===== src/rtl/icb_copy_dma_pkg.sv =====
// icb_copy_dma_pkg
// Shared widths, the copy-engine state encoding and a small address helper.
// These are used by icb_copy_dma and by anything that observes its debug state.
package icb_copy_dma_pkg;

  localparam int ADDR_W = 32;
  localparam int DATA_W = 32;
  localparam int LEN_W  = 16;

  localparam logic [3:0] WMASK_ALL  = 4'hF;
  localparam logic [3:0] WMASK_NONE = 4'h0;

  typedef enum logic [2:0] {
    ST_IDLE   = 3'd0,
    ST_RD_CMD = 3'd1,
    ST_RD_RSP = 3'd2,
    ST_WR_CMD = 3'd3,
    ST_DONE   = 3'd4
  } state_e;

  // Clears the byte-offset bits; ICB transfers here are whole 32-bit words.
  function automatic logic [ADDR_W-1:0] word_align(input logic [ADDR_W-1:0] a);
    return {a[ADDR_W-1:2], 2'b00};
  endfunction

endpackage


===== src/rtl/icb_copy_dma.sv =====
// icb_copy_dma
// Word-copy engine acting as a second ICB initiator. A start pulse in IDLE
// latches source, destination and word count; the engine then performs
// read-command / read-response / write-command for each word and pulses done.
//
// Ports:
//   clk, rst_n          clock, asynchronous active-low reset
//   start               one-cycle job request (only honoured in IDLE)
//   src_addr, dst_addr  byte addresses, low two bits ignored
//   len_words           words to copy, 0 allowed
//   busy, done, err     status: busy while transferring, done pulse, sticky read error
//   m_icb_cmd_*         ICB command channel (master side)
//   m_icb_rsp_*         ICB response channel (master side, always ready)
//   dbg_state_o         current FSM state, for observation only
//
// Handshake: a command transfers on a rising clk edge where
// m_icb_cmd_valid and m_icb_cmd_ready are both high. Once valid is raised,
// valid and every command field stay constant until that transfer. A response
// transfers on any edge with m_icb_rsp_valid high (rsp_ready is tied high);
// only a response seen in RD_RSP is used.
module icb_copy_dma
  import icb_copy_dma_pkg::*;
(
  input  logic              clk,
  input  logic              rst_n,
  input  logic              start,
  input  logic [ADDR_W-1:0] src_addr,
  input  logic [ADDR_W-1:0] dst_addr,
  input  logic [LEN_W-1:0]  len_words,
  output logic              busy,
  output logic              done,
  output logic              err,
  output logic              m_icb_cmd_valid,
  input  logic              m_icb_cmd_ready,
  output logic [ADDR_W-1:0] m_icb_cmd_addr,
  output logic              m_icb_cmd_read,
  output logic [DATA_W-1:0] m_icb_cmd_wdata,
  output logic [3:0]        m_icb_cmd_wmask,
  input  logic              m_icb_rsp_valid,
  output logic              m_icb_rsp_ready,
  input  logic              m_icb_rsp_err,
  input  logic [DATA_W-1:0] m_icb_rsp_rdata,
  output logic [2:0]        dbg_state_o
);

  state_e            state_q, state_d;
  logic [ADDR_W-1:0] src_q, src_d;
  logic [ADDR_W-1:0] dst_q, dst_d;
  logic [LEN_W-1:0]  cnt_q, cnt_d;
  logic [DATA_W-1:0] data_q, data_d;
  logic              err_q, err_d;

  always_ff @(posedge clk or negedge rst_n) begin
    if (!rst_n) begin
      state_q <= ST_IDLE;
      src_q   <= '0;
      dst_q   <= '0;
      cnt_q   <= '0;
      data_q  <= '0;
      err_q   <= 1'b0;
    end else begin
      state_q <= state_d;
      src_q   <= src_d;
      dst_q   <= dst_d;
      cnt_q   <= cnt_d;
      data_q  <= data_d;
      err_q   <= err_d;
    end
  end

  // Command fields come only from state and registers, so they cannot move
  // while a command is stalled by cmd_ready.
  always_comb begin
    state_d         = state_q;
    src_d           = src_q;
    dst_d           = dst_q;
    cnt_d           = cnt_q;
    data_d          = data_q;
    err_d           = err_q;
    m_icb_cmd_valid = 1'b0;
    m_icb_cmd_read  = 1'b0;
    m_icb_cmd_addr  = '0;
    m_icb_cmd_wdata = '0;
    m_icb_cmd_wmask = WMASK_NONE;

    case (state_q)
      ST_IDLE: begin
        if (start) begin
          src_d   = word_align(src_addr);
          dst_d   = word_align(dst_addr);
          cnt_d   = len_words;
          err_d   = 1'b0;
          state_d = (len_words == '0) ? ST_DONE : ST_RD_CMD;
        end
      end
      ST_RD_CMD: begin
        m_icb_cmd_valid = 1'b1;
        m_icb_cmd_read  = 1'b1;
        m_icb_cmd_addr  = src_q;
        if (m_icb_cmd_ready) state_d = ST_RD_RSP;
      end
      ST_RD_RSP: begin
        if (m_icb_rsp_valid) begin
          if (m_icb_rsp_err) begin
            // Failed read aborts the job; the word is never written.
            err_d   = 1'b1;
            state_d = ST_DONE;
          end else begin
            data_d  = m_icb_rsp_rdata;
            state_d = ST_WR_CMD;
          end
        end
      end
      ST_WR_CMD: begin
        m_icb_cmd_valid = 1'b1;
        m_icb_cmd_addr  = dst_q;
        m_icb_cmd_wdata = data_q;
        m_icb_cmd_wmask = WMASK_ALL;
        if (m_icb_cmd_ready) begin
          // Write is considered complete at command acceptance.
          src_d   = src_q + ADDR_W'(4);
          dst_d   = dst_q + ADDR_W'(4);
          cnt_d   = cnt_q - LEN_W'(1);
          state_d = (cnt_q == LEN_W'(1)) ? ST_DONE : ST_RD_CMD;
        end
      end
      ST_DONE: begin
        state_d = ST_IDLE;
      end
      default: begin
        state_d = ST_IDLE;
      end
    endcase
  end

  assign busy            = (state_q == ST_RD_CMD) || (state_q == ST_RD_RSP) ||
                           (state_q == ST_WR_CMD);
  assign done            = (state_q == ST_DONE);
  assign err             = err_q;
  assign m_icb_rsp_ready = 1'b1;
  assign dbg_state_o     = state_q;

endmodule


===== config.mk =====
export PLATFORM = asap7
export DESIGN_NAME = icb_copy_dma
export DESIGN_NICKNAME = d
export VERILOG_FILES = /design/src/rtl/icb_copy_dma_pkg.sv /design/src/rtl/icb_copy_dma.sv
export SDC_FILE = /design/constraint.sdc
export NUM_CORES = 1
export LEC_CHECK = 0
export BUFFER_PORTS_ARGS = -buffer_cell BUFx3_ASAP7_75t_R
export CORE_ASPECT_RATIO = 1.1
export CORE_MARGIN = 1.2
export CORE_UTILIZATION = 55
export CORNER = BC
export DETAILED_ROUTE_END_ITERATION = 12
export GPL_ROUTABILITY_DRIVEN = 0
export PLACE_DENSITY = 0.87
export SYNTH_ARGS = -nofsm -noshare
export SYNTH_HDL_FRONTEND = slang
export SYNTH_SLANG_ARGS = --single-unit

===== constraint.sdc =====
# times in ps, capacitances in fF
create_clock -name clk -period 281 [get_ports clk]
set_clock_uncertainty 20 [all_clocks]
set_input_delay 56.2 -clock clk [delete_from_list [all_inputs] [get_ports clk]]
set_output_delay 56.2 -clock clk [all_outputs]
set_load 5 [all_outputs]

; ---- Yosys cells after proc, flatten, opt, wreduce, memory -nomap -nowiden
; Cells that the tools add are included.
[totals]
ff_bits = 116
in_bits = 118
out_inout_bits = 77
elab_cells = 57
[op_classes]
n_addsub = 3
eq_ne = 10
muxes = 26
bitwise_logic = 1
reduce_logical = 11
[op_table]
columns = operator, n
row1 = $pmux 32 s2, 3
row2 = $mux 32, 5
row3 = $add 32x3->32 const B, 2
row4 = $mux 16, 2
row5 = $pmux 16 s2, 1
row6 = $mux 3, 7
row7 = $eq 16x1->1 const B, 1
row8 = $logic_not 16->1, 1
row9 = $sub 16x1->16 const B, 1
row10 = $pmux 3 s4, 1
row11 = $ne 2x2->1 const B, 5
row12 = $reduce_and 4->1, 2
row13 = $eq 3x2->1 const B, 2
row14 = $reduce_and 3->1, 2
row15 = $mux 1, 5
row16 = $mux 4, 1
row17 = $reduce_bool 2->1, 2
row18 = $eq 3x1->1 const B, 1
row19 = $eq 3x3->1 const B, 1
row20 = $logic_not 3->1, 1
row21 = $logic_or 1x1->1, 2
row22 = $pmux 1 s2, 1
row23 = $reduce_or 2->1, 1
row24 = $not 1->1, 1

; ---- Logic depth before layout (Yosys ltp)
; Gate-level depths: netlist of run 1.
[logic_depth]
word_depth = 4
depth_mapped = 9
ltp_nobuf = 6

; ---- Worst setup path after synthesis of run 1
; Ideal clock, no wire load.
[synth_timing]
kind = reg2out
startpoint = register state_q[2], in the netlist dbg_state_o[2]
endpoint = output m_icb_cmd_wdata[0]
arrival_time_ps = 198.3
t_required_ps = 204.8
setup_slack_ps = 6.5
stages_incl_launch_ff = 8
path_buffers = 4
path_cell_list = DFFASRHQNx1 -> BUFx3 -> INVx3 -> OR3x1 -> BUFx2 -> BUFx2 -> BUFx2 -> NOR2x1
[synth_via]
elab_chain_len = 2
[synth_lines]
columns = item, line_no
row1 = "start, declared", icb_copy_dma.sv:46  ; state_e state_q, state_d;
row2 = "start signal, assigned", icb_copy_dma.sv:62  ; state_q <= state_d;
row3 = $eq 3x2->1, icb_copy_dma.sv:86  ; case (state_q)
row4 = $mux 32, icb_copy_dma.sv:86
row5 = "end, declared", icb_copy_dma.sv:37  ; output logic [DATA_W-1:0] m_icb_cmd_wdata,
; Every way passes these cells.

; ---- Worst setup path after layout of run 1
[layout_timing]
startpoint = register state_q[0], in the netlist dbg_state_o[0]
endpoint = output m_icb_cmd_wdata[9]
; The elaborated chain is that of the path after synthesis.

==> reports/metrics.json, run 1 <==
{
  "worst_setup_path_end_kind": {"value": "output port"},
  "seq_power_share": {"value": 30.7, "unit": "%"},
  "global_route.usage.total": {"value": 12.6, "unit": "%"},
  "average_detailed_routed_wire_length_per_instance": {"value": 2.36, "unit": "um"},
  "post-route-drc-count": {"value": 0},
  "powerDensity": {"value": 32700, "unit": "nW/um2"},
  "synth_cell_types": {"value": 40},
  "die_w": {"value": 16.0, "unit": "um"},
  "drive_above_1_share": {"value": 36.5, "unit": "%"},
  "regToRegStartpoint": {"value": "dbg_state_o[0]"},
  "fmax": {"value": 3490, "unit": "MHz"},
  "ys_ff_latch": {"value": 112},
  "placedCellCount": {"value": 1224},
  "crit_path_max_incr_delay": {"value": 56, "unit": "ps"},
  "ios": {"value": 195},
  "share_clk_of_total_power": {"value": 7.3, "unit": "%"},
  "initial_core_utilization": {"value": 55.9, "unit": "%"},
  "min_period": {"value": 286, "unit": "ps"},
  "required_time_of_the_critical_path": {"value": 205, "unit": "ps"},
  "worst_path_fanout_max": {"value": 8},
  "commonest_non_fill_non_tap_cells_in_the_layout": {"value": "211 x BUFx3, 113 x TIEHIx1, 112 x DFFASRHQNx1"},
  "dpl_cell_area": {"value": 134, "unit": "um2"},
  "final.setup.tns": {"value": -62.9, "unit": "ps"},
  "finalWirelength": {"value": 3090, "unit": "um"},
  "skew_pair_late_insertion_delay": {"value": 54, "unit": "ps"},
  "synth.yosys.warnings": {"value": 1},
  "holdCritPathClass": {"value": "primary input to register"},
  "critical_path_arrival": {"value": 210, "unit": "ps"},
  "post_synth_inst_count": {"value": 858},
  "syn-cell-area": {"value": 113, "unit": "um2"},
  "peakVddDrop": {"value": 7.93, "unit": "mV"},
  "post-route-cell-area": {"value": 144, "unit": "um2"},
  "slew-limit-headroom": {"value": 66.9, "unit": "%"},
  "routed_antenna_nets": {"value": 0},
  "via_count_of_the_first_global_routing_pass": {"value": 9260},
  "drt_iter0_drc": {"value": 389},
  "worst-path-buf-inv": {"value": 2},
  "final-seq-area": {"value": 42.5, "unit": "um2"},
  "path_class": {"value": "register to output port"},
  "cts_max_path_buffers": {"value": 2},
  "tritoncts": {"value": "built"},
  "nFillCells": {"value": 990},
  "synth_seq_area_share": {"value": 37.7, "unit": "%"},
  "placement.setup.worst_slack": {"value": 25.2, "unit": "ps"},
  "crit_path_top_delay_cell": {"value": "DFFASRHQNx1"},
  "finalNonFillerCells": {"value": 1309},
  "area.growth.synth_to_final": {"value": 27.9, "unit": "%"},
  "routed-via-count": {"value": 10200},
  "maximum_number_of_pins_on_one_net_before_global_route_repair": {"value": 66},
  "critical_path_depth": {"value": 4},
  "rsz0062_at_grt": {"value": "yes"},
  "place.port_buffers": {"value": 187},
  "hold_violations": {"value": 0},
  "worst_setup_hold_path_clk_slew": {"value": 29, "unit": "ps"},
  "h-tree-depth": {"value": 3},
  "power.share.combinational": {"value": 62.0, "unit": "%"},
  "clkSinkCount": {"value": 112},
  "critPathLaunch": {"value": "dbg_state_o[0]"},
  "detailedRoute.firstPassIterationCount": {"value": 4},
  "finalCritPeriodShare": {"value": 102, "unit": "%"},
  "crit_path_cell_trace": {"value": "OR3x4, BUFx12f, NOR2x1, BUFx3"},
  "p_sw_share": {"value": 46.0, "unit": "%"},
  "tritoncts.num_buffers": {"value": 9},
  "dieHeight": {"value": 17.4, "unit": "um"},
  "max_cap_viols": {"value": 0},
  "multiInputGateArea": {"value": 62.0, "unit": "um2"},
  "critPathLaunchType": {"value": "register"},
  "leakagePower": {"value": 0.0750, "unit": "uW"},
  "antenna_cells": {"value": 0},
  "final-max-slew-violation-count": {"value": 0},
  "detailed_place_hpwl": {"value": 2100, "unit": "um"},
  "syn-mean-instance-area": {"value": 0.131, "unit": "um2"},
  "post_route_worst_setup_slack": {"value": -5.32, "unit": "ps"},
  "run_status": {"value": "finished with violations"},
  "tightest_pin_transition": {"value": 106, "unit": "ps"},
  "overflow_left_after_global_routing": {"value": 0},
  "violations": {"value": "setup timing"},
  "p_sw": {"value": 2160, "unit": "uW"},
  "worst_r2r_endpoint": {"value": "src_q[26]"},
  "design.final.nets": {"value": 1312},
  "grt_pass1_wl": {"value": 4640, "unit": "um"},
  "root_buffer": {"value": "BUFx4"},
  "final_common_cell": {"value": "BUFx3"},
  "setup_violations": {"value": 27},
  "ff2ff_setup_slack": {"value": 4, "unit": "ps"},
  "design.core.area": {"value": 201, "unit": "um2"},
  "internal_power": {"value": 2540, "unit": "uW"},
  "setup.worst_path.end": {"value": "m_icb_cmd_wdata[9]"},
  "drt-vias-per-instance": {"value": 7.79},
  "number_of_cell_instances_on_the_worst_register_to_register_path": {"value": 6},
  "total_power": {"value": 4700, "unit": "uW"},
  "path_delay_family": {"value": "simple AND/OR/NAND/NOR gates"},
  "die_area": {"value": 279, "unit": "um2"},
  "std_cell_rows": {"value": 55}
}
==> cell usage after synthesis, drive strengths merged <==
library cell | instances | area [um2]
DFFASRHQN | 112 | 42.5
AO21 | 109 | 9.55
NOR2 | 81 | 7.14
BUF | 80 | 6.30
INV | 64 | 2.83
OR3 | 46 | 4.07
OA211 | 41 | 4.78
NAND2 | 39 | 3.47
AO32 | 35 | 4.08
OR4 | 34 | 3.47
AND3 | 33 | 2.89
OA21 | 30 | 3.06
OR2 | 19 | 1.69
AOI21 | 18 | 2.10
AND2 | 16 | 1.40
AOI22 | 16 | 2.33
OAI21 | 16 | 1.87
OAI22 | 15 | 2.19
AO22 | 13 | 1.72
AND4 | 12 | 1.22
AND5 | 10 | 1.17
OR5 | 6 | 0.700
NOR3 | 5 | 0.802
AOI211 | 3 | 0.525
AO211 | 1 | 0.233
AO31 | 1 | 0.233
TIEHI | 1 | 0.0437
TIELO | 1 | 0.0437
XOR2 | 1 | 0.160
==> per-stage QoR <==
stage / hold slack, ps / util (%)
finish: 2.20 / 71.5
global route: 0.181 / 71.5
CTS: 0.125 / 70.1
detailed placement: 18.6 / 66.8
global placement: 18.7 / 66.8
floorplan: 17.0 / -
==> power by group through the flow <==
stage,sequential [uW],combinational [uW],clock [uW]
final,1440,2920,344
after global routing,1460,3020,361
after CTS,1420,2780,344
after detailed placement,1440,2720,0
after global placement,1430,2690,0
after floorplan,1380,2210,0
==> area by class of cell <==
type / instances / area share (%)
Sequential cell: 112 / 29.5
Clock inverter: 6 / 0.567
Tap cell: 110 / 2.23
Tie cell: 115 / 3.50
Multi-Input combinational cell: 603 / 43.1
Inverter: 64 / 2.00
Clock buffer: 10 / 0.800
Timing Repair Buffer: 289 / 18.3
==> per-layer routing <==
metal	share of wire (%)	up-vias	wire length [um]	track usage, %
M1	-	3673	-	-
M2	32	5404	985	27.5
M3	50	992	1550	26.3
M4	15	124	466	5.04
M5	2.8	0	88	2.56
M6	0	0	0	0
M7	0	-	0	0
==> sequential cells by signal, summed over array words and instances, names as in the netlist <==
name         cells
data_q          32
err              1
dbg_state_o      3
src_q           30
dst_q           30
cnt_q           16
==> worst reg2reg max path, delay by kind of cell (launching register included) <==
| family | cells | stage delay, ps |
|---|---|---|
| DFF | 1 | 56 |
| buffers and inverters | 2 | 57 |
| and+or+nand+nor | 2 | 102 |
| AOI/OAI and AO/OA | 2 | 30 |
==> what timing repair did <==
item | CTS | global route
pin swaps | 1 | 1
endpoints found under the setup margin | 63 | 67
gates resized for setup | 15 | 40
hold buffers | 50 | 2
cloned | 1 | 5
hold endpoints to repair | 79 | 4
setup buffers | 4 | 7
==> worst min path at each step <==
stage	depth (start not counted)	start	endpoint
floorplan	1	cnt_q[12]	cnt_q[12]
global placement	1	cnt_q[12]	cnt_q[12]
detailed placement	1	cnt_q[7]	cnt_q[7]
CTS	2	rst_n	cnt_q[6]
global route	3	m_icb_rsp_rdata[28]	data_q[28]
finish	3	m_icb_rsp_rdata[25]	data_q[25]
==> logic make-up after synthesis <==
family,synth area share (%)
AOI/OAI and AO/OA,29.0
xor gates and xnor gates,0.143
buffers and inverters,8.11
DFF,37.7
other,0.0777
and+or+nand+nor,24.9
Note: power is estimated with default switching activity, not from simulation.
==> run 2: changes to the inputs <==
Settings changed: ABC_AREA from default to 1, MAX_ROUTING_LAYER from default to M5, PLACE_DENSITY 0.87 to 0.85.
==> run 2 against run 1 <==
The flow still finishes with violations (setup timing). Count of clock-buffer cells in the layout fell by 1. Critical path depth increased by 4. Power increased by 30%. Cell count is 21% higher. Fmax down 6.3%. Core utilization up 3.9 points. Register-to-register slack barely moved. Area after synthesis grew 16%. Hold slack improved by 0.44 ps. Setup slack got worse by 19 ps.
==> reports/metrics.json, run 2 <==
{
  "run_status": {"value": "finished with violations"},
  "violations": {"value": "setup timing"},
  "hold_violations": {"value": 0},
  "fmax": {"value": 3270, "unit": "MHz"},
  "post_route_worst_setup_slack": {"value": -24.5, "unit": "ps"},
  "routed_antenna_nets": {"value": 0},
  "drt-vias-per-instance": {"value": 6.95},
  "tritoncts.num_buffers": {"value": 9},
  "antenna_cells": {"value": 0},
  "registers.top_by_ff_count": {"value": "data_q"},
  "grt_pass1_wl": {"value": 5210, "unit": "um"},
  "design.final.nets": {"value": 1584},
  "tightest_pin_transition": {"value": 117, "unit": "ps"},
  "final_common_cell": {"value": "NOR2x1"},
  "hold_depth": {"value": 3},
  "ys_async_sr_fraction": {"value": 100, "unit": "%"},
  "synth.top_cells.by_count": {"value": "246 x NOR2x1, 151 x NAND2x1, 112 x DFFASRHQNx1"},
  "hold_path_end": {"value": "data_q[26]"},
  "via_count_of_the_first_global_routing_pass": {"value": 10100},
  "drt_iter0_drc": {"value": 225},
  "fraction_of_synthesized_cell_area_taken_by_the_top_area_cell_type": {"value": 32.6, "unit": "%"},
  "synth.most_common_cell": {"value": "NOR2x1"},
  "leakagePower": {"value": 0.0982, "unit": "uW"},
  "overflow_left_after_global_routing": {"value": 0},
  "std_cell_rows": {"value": 59},
  "finalNonFillerCells": {"value": 1589},
  "largestRegisters": {"value": "data_q x32, dst_q x30, src_q x30"},
  "commonest_non_fill_non_tap_cells_in_the_layout": {"value": "206 x NOR2x1, 195 x BUFx3, 149 x NAND2x1"},
  "rsz0062_at_grt": {"value": "yes"},
  "ios": {"value": 195},
  "clkSinkCount": {"value": 112},
  "worst_hold_startpoint": {"value": "m_icb_rsp_rdata[26]"},
  "routed-via-count": {"value": 11000},
  "global_route.usage.total": {"value": 16.6, "unit": "%"},
  "synth.largest_area_cell": {"value": "DFFASRHQNx1"},
  "syn-mean-instance-area": {"value": 0.123, "unit": "um2"},
  "ff2ff_setup_slack": {"value": 4, "unit": "ps"},
  "skew_pair_late_insertion_delay": {"value": 54, "unit": "ps"},
  "max_cap_viols": {"value": 0},
  "finalWirelength": {"value": 3420, "unit": "um"},
  "dieHeight": {"value": 18.5, "unit": "um"},
  "regToRegStartpoint": {"value": "dbg_state_o[1]"},
  "detailedRoute.firstPassIterationCount": {"value": 4},
  "synth_cell_types": {"value": 35},
  "critical_path_arrival": {"value": 229, "unit": "ps"},
  "finalCritPeriodShare": {"value": 109, "unit": "%"},
  "worst_setup_path_end_kind": {"value": "output port"},
  "total_power": {"value": 6100, "unit": "uW"},
  "synth.area.top_cells": {"value": "DFFASRHQNx1 33%, NOR2x1 17%, NAND2x1 10%"},
  "path_class": {"value": "register to output port"},
  "area.growth.synth_to_final": {"value": 34.6, "unit": "%"},
  "detailed_place_hpwl": {"value": 2340, "unit": "um"},
  "yosys_most_used_dff": {"value": "DFFASRHQNx1"},
  "place.port_buffers": {"value": 187},
  "holdCritPathClass": {"value": "primary input to register"},
  "syn-cell-area": {"value": 130, "unit": "um2"},
  "number_of_cell_instances_on_the_worst_register_to_register_path": {"value": 10},
  "final-max-slew-violation-count": {"value": 0},
  "average_detailed_routed_wire_length_per_instance": {"value": 2.15, "unit": "um"},
  "worst_r2r_endpoint": {"value": "src_q[31]"},
  "post-route-drc-count": {"value": 0},
  "ys_ff_latch": {"value": 112},
  "critPathLaunchType": {"value": "register"},
  "setup_violations": {"value": 67},
  "worst_setup_hold_path_clk_slew": {"value": 29, "unit": "ps"},
  "design.core.area": {"value": 232, "unit": "um2"},
  "required_time_of_the_critical_path": {"value": 205, "unit": "ps"},
  "min_period": {"value": 306, "unit": "ps"},
  "post_synth_inst_count": {"value": 1055},
  "placedCellCount": {"value": 1444},
  "die_area": {"value": 316, "unit": "um2"},
  "powerDensity": {"value": 34800, "unit": "nW/um2"},
  "initial_core_utilization": {"value": 56.0, "unit": "%"},
  "drive_above_1_share": {"value": 35.1, "unit": "%"},
  "tritoncts": {"value": "built"},
  "die_w": {"value": 17.1, "unit": "um"},
  "root_buffer": {"value": "BUFx4"},
  "maximum_number_of_pins_on_one_net_before_global_route_repair": {"value": 49},
  "worst_path_fanout_max": {"value": 6},
  "peakVddDrop": {"value": 14.1, "unit": "mV"},
  "cts_max_path_buffers": {"value": 2},
  "synth_seq_area_share": {"value": 32.6, "unit": "%"},
  "h-tree-depth": {"value": 3},
  "synth.yosys.warnings": {"value": 1},
  "slew-limit-headroom": {"value": 63.6, "unit": "%"},
  "max_ffs_per_register": {"value": 32}
}
==> run 2: cell count changes after synthesis, moves of 41 or more <==
| cell | before | now |
|---|---|---|
| NOR2x1 | 80 | 246 |
| NAND2x1 | 38 | 151 |
| OAI21x1 | 16 | 72 |
| AOI21x1 | 18 | 67 |
| OR3x1 | 43 | 1 |
| OA211x2 | 41 | 0 |
==> run 2: how the worst max path moves through the flow <==
stage | cells after the start | startpoint | slack [ps] | to
floorplan | 7 | dbg_state_o[2] | -3 | m_icb_cmd_wdata[0]
global placement | 5 | dbg_state_o[1] | 18 | m_icb_cmd_addr[27]
detailed placement | 5 | dbg_state_o[1] | 14 | m_icb_cmd_addr[28]
CTS | 8 | dbg_state_o[2] | -20 | m_icb_cmd_addr[17]
global route | 8 | dbg_state_o[2] | -28 | m_icb_cmd_addr[17]
finish | 8 | dbg_state_o[2] | -25 | m_icb_cmd_addr[17]
==> run 2: stage by stage <==
step | hold slack [ps] | setup TNS (ps) | setup slack, ps | utilization, % | instance area (um2)
2_1_floorplan | 16.9 | -96.8 | -3.20 | - | 135
3_3_place_gp | 18.3 | 0 | 17.5 | 65.7 | 153
3_5_place_dp | 19.6 | 0 | 14.3 | 65.7 | 153
4_1_cts | 1.56 | -928 | -20.0 | 73.9 | 172
5_1_grt | 0.0652 | -1510 | -28.5 | 75.4 | 175
6_report | 2.63 | -1123 | -24.5 | 75.4 | 175
==> run 2: power breakdown <==
part / switching (uW) / total (uW) / internal, uW
Sequential: 436 / 1500 / 1070
Clock: 245 / 351 / 105
Combinational: 2310 / 4250 / 1940
Total: 2990 / 6100 / 3110
==> run 2: cell families after synthesis <==
family / synth area share, %
flip-flops: 32.6
other: 0.0673
XOR/XNOR: 1.11
buffers and inverters: 7.78
AO/OA/AOI/OAI: 25.3
AND/OR/NAND/NOR: 33.1
==> run 2: repair_timing <==
| action | CTS | global route |
|---|---|---|
| endpoints found under the setup margin | 67 | 96 |
| hold endpoints to repair | 85 | 4 |
| gates resized for setup | 181 | 46 |
| hold buffers | 63 | 2 |
| gates cloned | 5 | 3 |
| setup buffers | 44 | 13 |
| pin swaps | 13 | 6 |
==> run 2: critical path, cell delays in order, from the launching register on <==
cell and delay [ps]:
DFFASRHQNx1 53, INVx3 11, NOR2x2 12, NAND2x2 10
BUFx6f 17, BUFx12f 17, NOR2x2 9, AO21x1 19
BUFx3 17
==> run 2: cell type report <==
type,instances,area [um2]
inverter,94,4.20
tap,118,3.44
timing repair buffer,350,37.0
tie,115,5.03
sequential,112,42.5
clock buffer,9,0.919
fill,1048,57.2
clock inverter,7,1.65
multi-input combinational,784,80.4
==> run 2: per-layer routing <==
metal / vias to the layer above / track usage, % / wire [um]
M1: 4101 / - / -
M2: 5952 / 27.5 / 1090
M3: 865 / 27.3 / 1780
M4: 120 / 3.93 / 441
M5: 0 / 3.30 / 113
M6: 0 / - / 0
M7: - / - / 0
==> run 3: changes to the inputs <==
Settings changed: ABC_AREA 1 to default, CTS_CLUSTER_DIAMETER from default to 40, PLACE_DENSITY 0.85 to 0.87.
==> run 3 against run 2 <==
The flow still finishes with violations (setup timing). Via count fell by 7.4%. Core utilization fell by 3.1 points. Critical endpoint is now m_icb_cmd_wdata[21]. Routed wire length fell by 8.0%. Register-to-register slack improved by 4 ps.
==> reports/metrics.json, run 3 (synthesis results as in run 1) <==
{
  "run_status": {"value": "finished with violations"},
  "violations": {"value": "setup timing"},
  "root_buffer": {"value": "BUFx4"},
  "area.growth.synth_to_final": {"value": 29.2, "unit": "%"},
  "grt_pass1_wl": {"value": 4790, "unit": "um"},
  "crit_path_cell_trace": {"value": "BUFx3, OR3x4, BUFx12f, NOR2x1, BUFx3"},
  "peakVddDrop": {"value": 9.29, "unit": "mV"},
  "ff2ff_setup_slack": {"value": 9, "unit": "ps"},
  "regToRegStartpoint": {"value": "dbg_state_o[1]"},
  "global_route.usage.total": {"value": 17.1, "unit": "%"},
  "commonest_non_fill_non_tap_cells_in_the_layout": {"value": "200 x BUFx3, 113 x TIEHIx1, 112 x DFFASRHQNx1"},
  "antenna_cells": {"value": 0},
  "finalWirelength": {"value": 3150, "unit": "um"},
  "max_cap_viols": {"value": 0},
  "post-route-drc-count": {"value": 0},
  "finalCritPeriodShare": {"value": 102, "unit": "%"},
  "critPathLaunchType": {"value": "register"},
  "routed-via-count": {"value": 10200},
  "overflow_left_after_global_routing": {"value": 0},
  "setup_violations": {"value": 36},
  "skew_pair_late_insertion_delay": {"value": 54, "unit": "ps"},
  "std_cell_rows": {"value": 55},
  "initial_core_utilization": {"value": 55.9, "unit": "%"},
  "design.final.nets": {"value": 1314},
  "drive_above_1_share": {"value": 36.5, "unit": "%"},
  "average_detailed_routed_wire_length_per_instance": {"value": 2.40, "unit": "um"},
  "rsz0062_at_grt": {"value": "yes"},
  "leakagePower": {"value": 0.0769, "unit": "uW"},
  "holdWs": {"value": 1.62, "unit": "ps"},
  "fmax": {"value": 3480, "unit": "MHz"},
  "tritoncts": {"value": "built"},
  "tightest_pin_transition": {"value": 110, "unit": "ps"},
  "dieHeight": {"value": 17.4, "unit": "um"},
  "detailedRoute.firstPassIterationCount": {"value": 4},
  "critical_path_arrival": {"value": 211, "unit": "ps"},
  "crit_path_max_incr_delay": {"value": 46, "unit": "ps"},
  "place.port_buffers": {"value": 187},
  "routed_antenna_nets": {"value": 0},
  "die_area": {"value": 279, "unit": "um2"},
  "hold_path_end": {"value": "dbg_state_o[1]"},
  "hold_depth": {"value": 3},
  "slew-limit-headroom": {"value": 65.5, "unit": "%"},
  "post_route_worst_setup_slack": {"value": -6.09, "unit": "ps"},
  "cts_max_path_buffers": {"value": 2},
  "drt-vias-per-instance": {"value": 7.80},
  "final-max-slew-violation-count": {"value": 0},
  "powerDensity": {"value": 33400, "unit": "nW/um2"},
  "nFillCells": {"value": 1039},
  "path_class": {"value": "register to output port"},
  "tritoncts.num_buffers": {"value": 9},
  "via_count_of_the_first_global_routing_pass": {"value": 9232},
  "largestRegisters": {"value": "data_q x32, dst_q x30, src_q x30"},
  "worst_r2r_endpoint": {"value": "src_q[26]"},
  "required_time_of_the_critical_path": {"value": 205, "unit": "ps"},
  "die_w": {"value": 16.0, "unit": "um"},
  "number_of_cell_instances_on_the_worst_register_to_register_path": {"value": 6},
  "holdCritPathClass": {"value": "primary input to register"},
  "detailed_place_hpwl": {"value": 2110, "unit": "um"},
  "placement.setup.worst_slack": {"value": 24.3, "unit": "ps"},
  "crit_path_top_delay_cell": {"value": "DFFASRHQNx1"},
  "hold_violations": {"value": 0},
  "worst_path_fanout_max": {"value": 8},
  "registers.top_by_ff_count": {"value": "data_q"},
  "worst_setup_hold_path_clk_slew": {"value": 26, "unit": "ps"},
  "drt_iter0_drc": {"value": 386},
  "clkSinkCount": {"value": 112},
  "worst_setup_path_end_kind": {"value": "output port"},
  "worst_hold_startpoint": {"value": "m_icb_rsp_err"},
  "maximum_number_of_pins_on_one_net_before_global_route_repair": {"value": 66},
  "ios": {"value": 195},
  "most_used_cell_cp": {"value": "BUFx3"},
  "final_common_cell": {"value": "BUFx3"},
  "design.core.area": {"value": 201, "unit": "um2"},
  "max_ffs_per_register": {"value": 32},
  "h-tree-depth": {"value": 3},
  "min_period": {"value": 287, "unit": "ps"}
}
## run 3: cell type report
| class | instances | area, um2 | share of cell area (%) |
|---|---|---|---|
| clock buffer | 11 | 1.39 | 0.952 |
| timing repair buffer | 291 | 27.8 | 19.1 |
| multi-input combinational | 603 | 61.8 | 42.5 |
| sequential | 112 | 42.5 | 29.2 |
| clock inverter | 5 | 0.744 | 0.511 |
| tap | 110 | 3.21 | 2.21 |
| inverter | 64 | 2.99 | 2.06 |
| tie | 115 | 5.03 | 3.46 |
## run 3: how the worst max path moves through the flow
stage,end,slack [ps],from,cells after the start
after floorplan,m_icb_cmd_wdata[0],7,dbg_state_o[2],7
after global placement,m_icb_cmd_addr[31],26,dbg_state_o[0],4
after detailed placement,m_icb_cmd_addr[30],24,dbg_state_o[0],4
after CTS,m_icb_cmd_wdata[12],-2,dbg_state_o[2],5
after global routing,m_icb_cmd_wdata[21],-13,dbg_state_o[1],5
final,m_icb_cmd_wdata[21],-6,dbg_state_o[1],5
## run 3: repair_timing
action,4_1_cts,5_1_grt
endpoints found under the hold margin,80,5
hold buffers,48,2
setup buffers,8,5
pin swaps,8,19
cloned,5,4
setup endpoints to repair,64,66
resized for setup,34,49
## run 3: routing by layer
layer | share of wire (%) | wire length [um] | track usage, %
M2 | 31 | 980 | 28.2
M3 | 50 | 1590 | 27.7
M4 | 15 | 470 | 4.68
M5 | 3.4 | 107 | 3.17
M6 | 0 | 0 | -
M7 | 0 | 0 | -
## run 3: per-stage QoR
| step | power, uW | TNS, ps | cells | utilization, % | area, um2 |
|---|---|---|---|---|---|
| 2_1_floorplan | 3590 | 0 | 971 | - | 117 |
| 3_3_place_gp | 4130 | 0 | 1225 | 67.0 | 135 |
| 3_5_place_dp | 4170 | 0 | 1225 | 67.0 | 135 |
| 4_1_cts | 4670 | -44.1 | 1302 | 71.0 | 143 |
| 5_1_grt | 4990 | -353 | 1311 | 72.3 | 145 |
| 6_report | 4860 | -85.6 | 1311 | 72.3 | 145 |
## run 3: worst max-delay path: cells and delay by family, from the launching register on
kind                   cells  cell delay [ps]
buffers and inverters      3               53
DFF                        1               46
and+or+nand+nor            2               54
## run 3: power breakdown
part / total (uW) / switching (uW) / internal, uW / leakage, uW
sequential: 1430 / 389 / 1050 / 0.0131
combinational: 3050 / 1590 / 1470 / 0.0622
clock: 367 / 225 / 142 / 0.00157
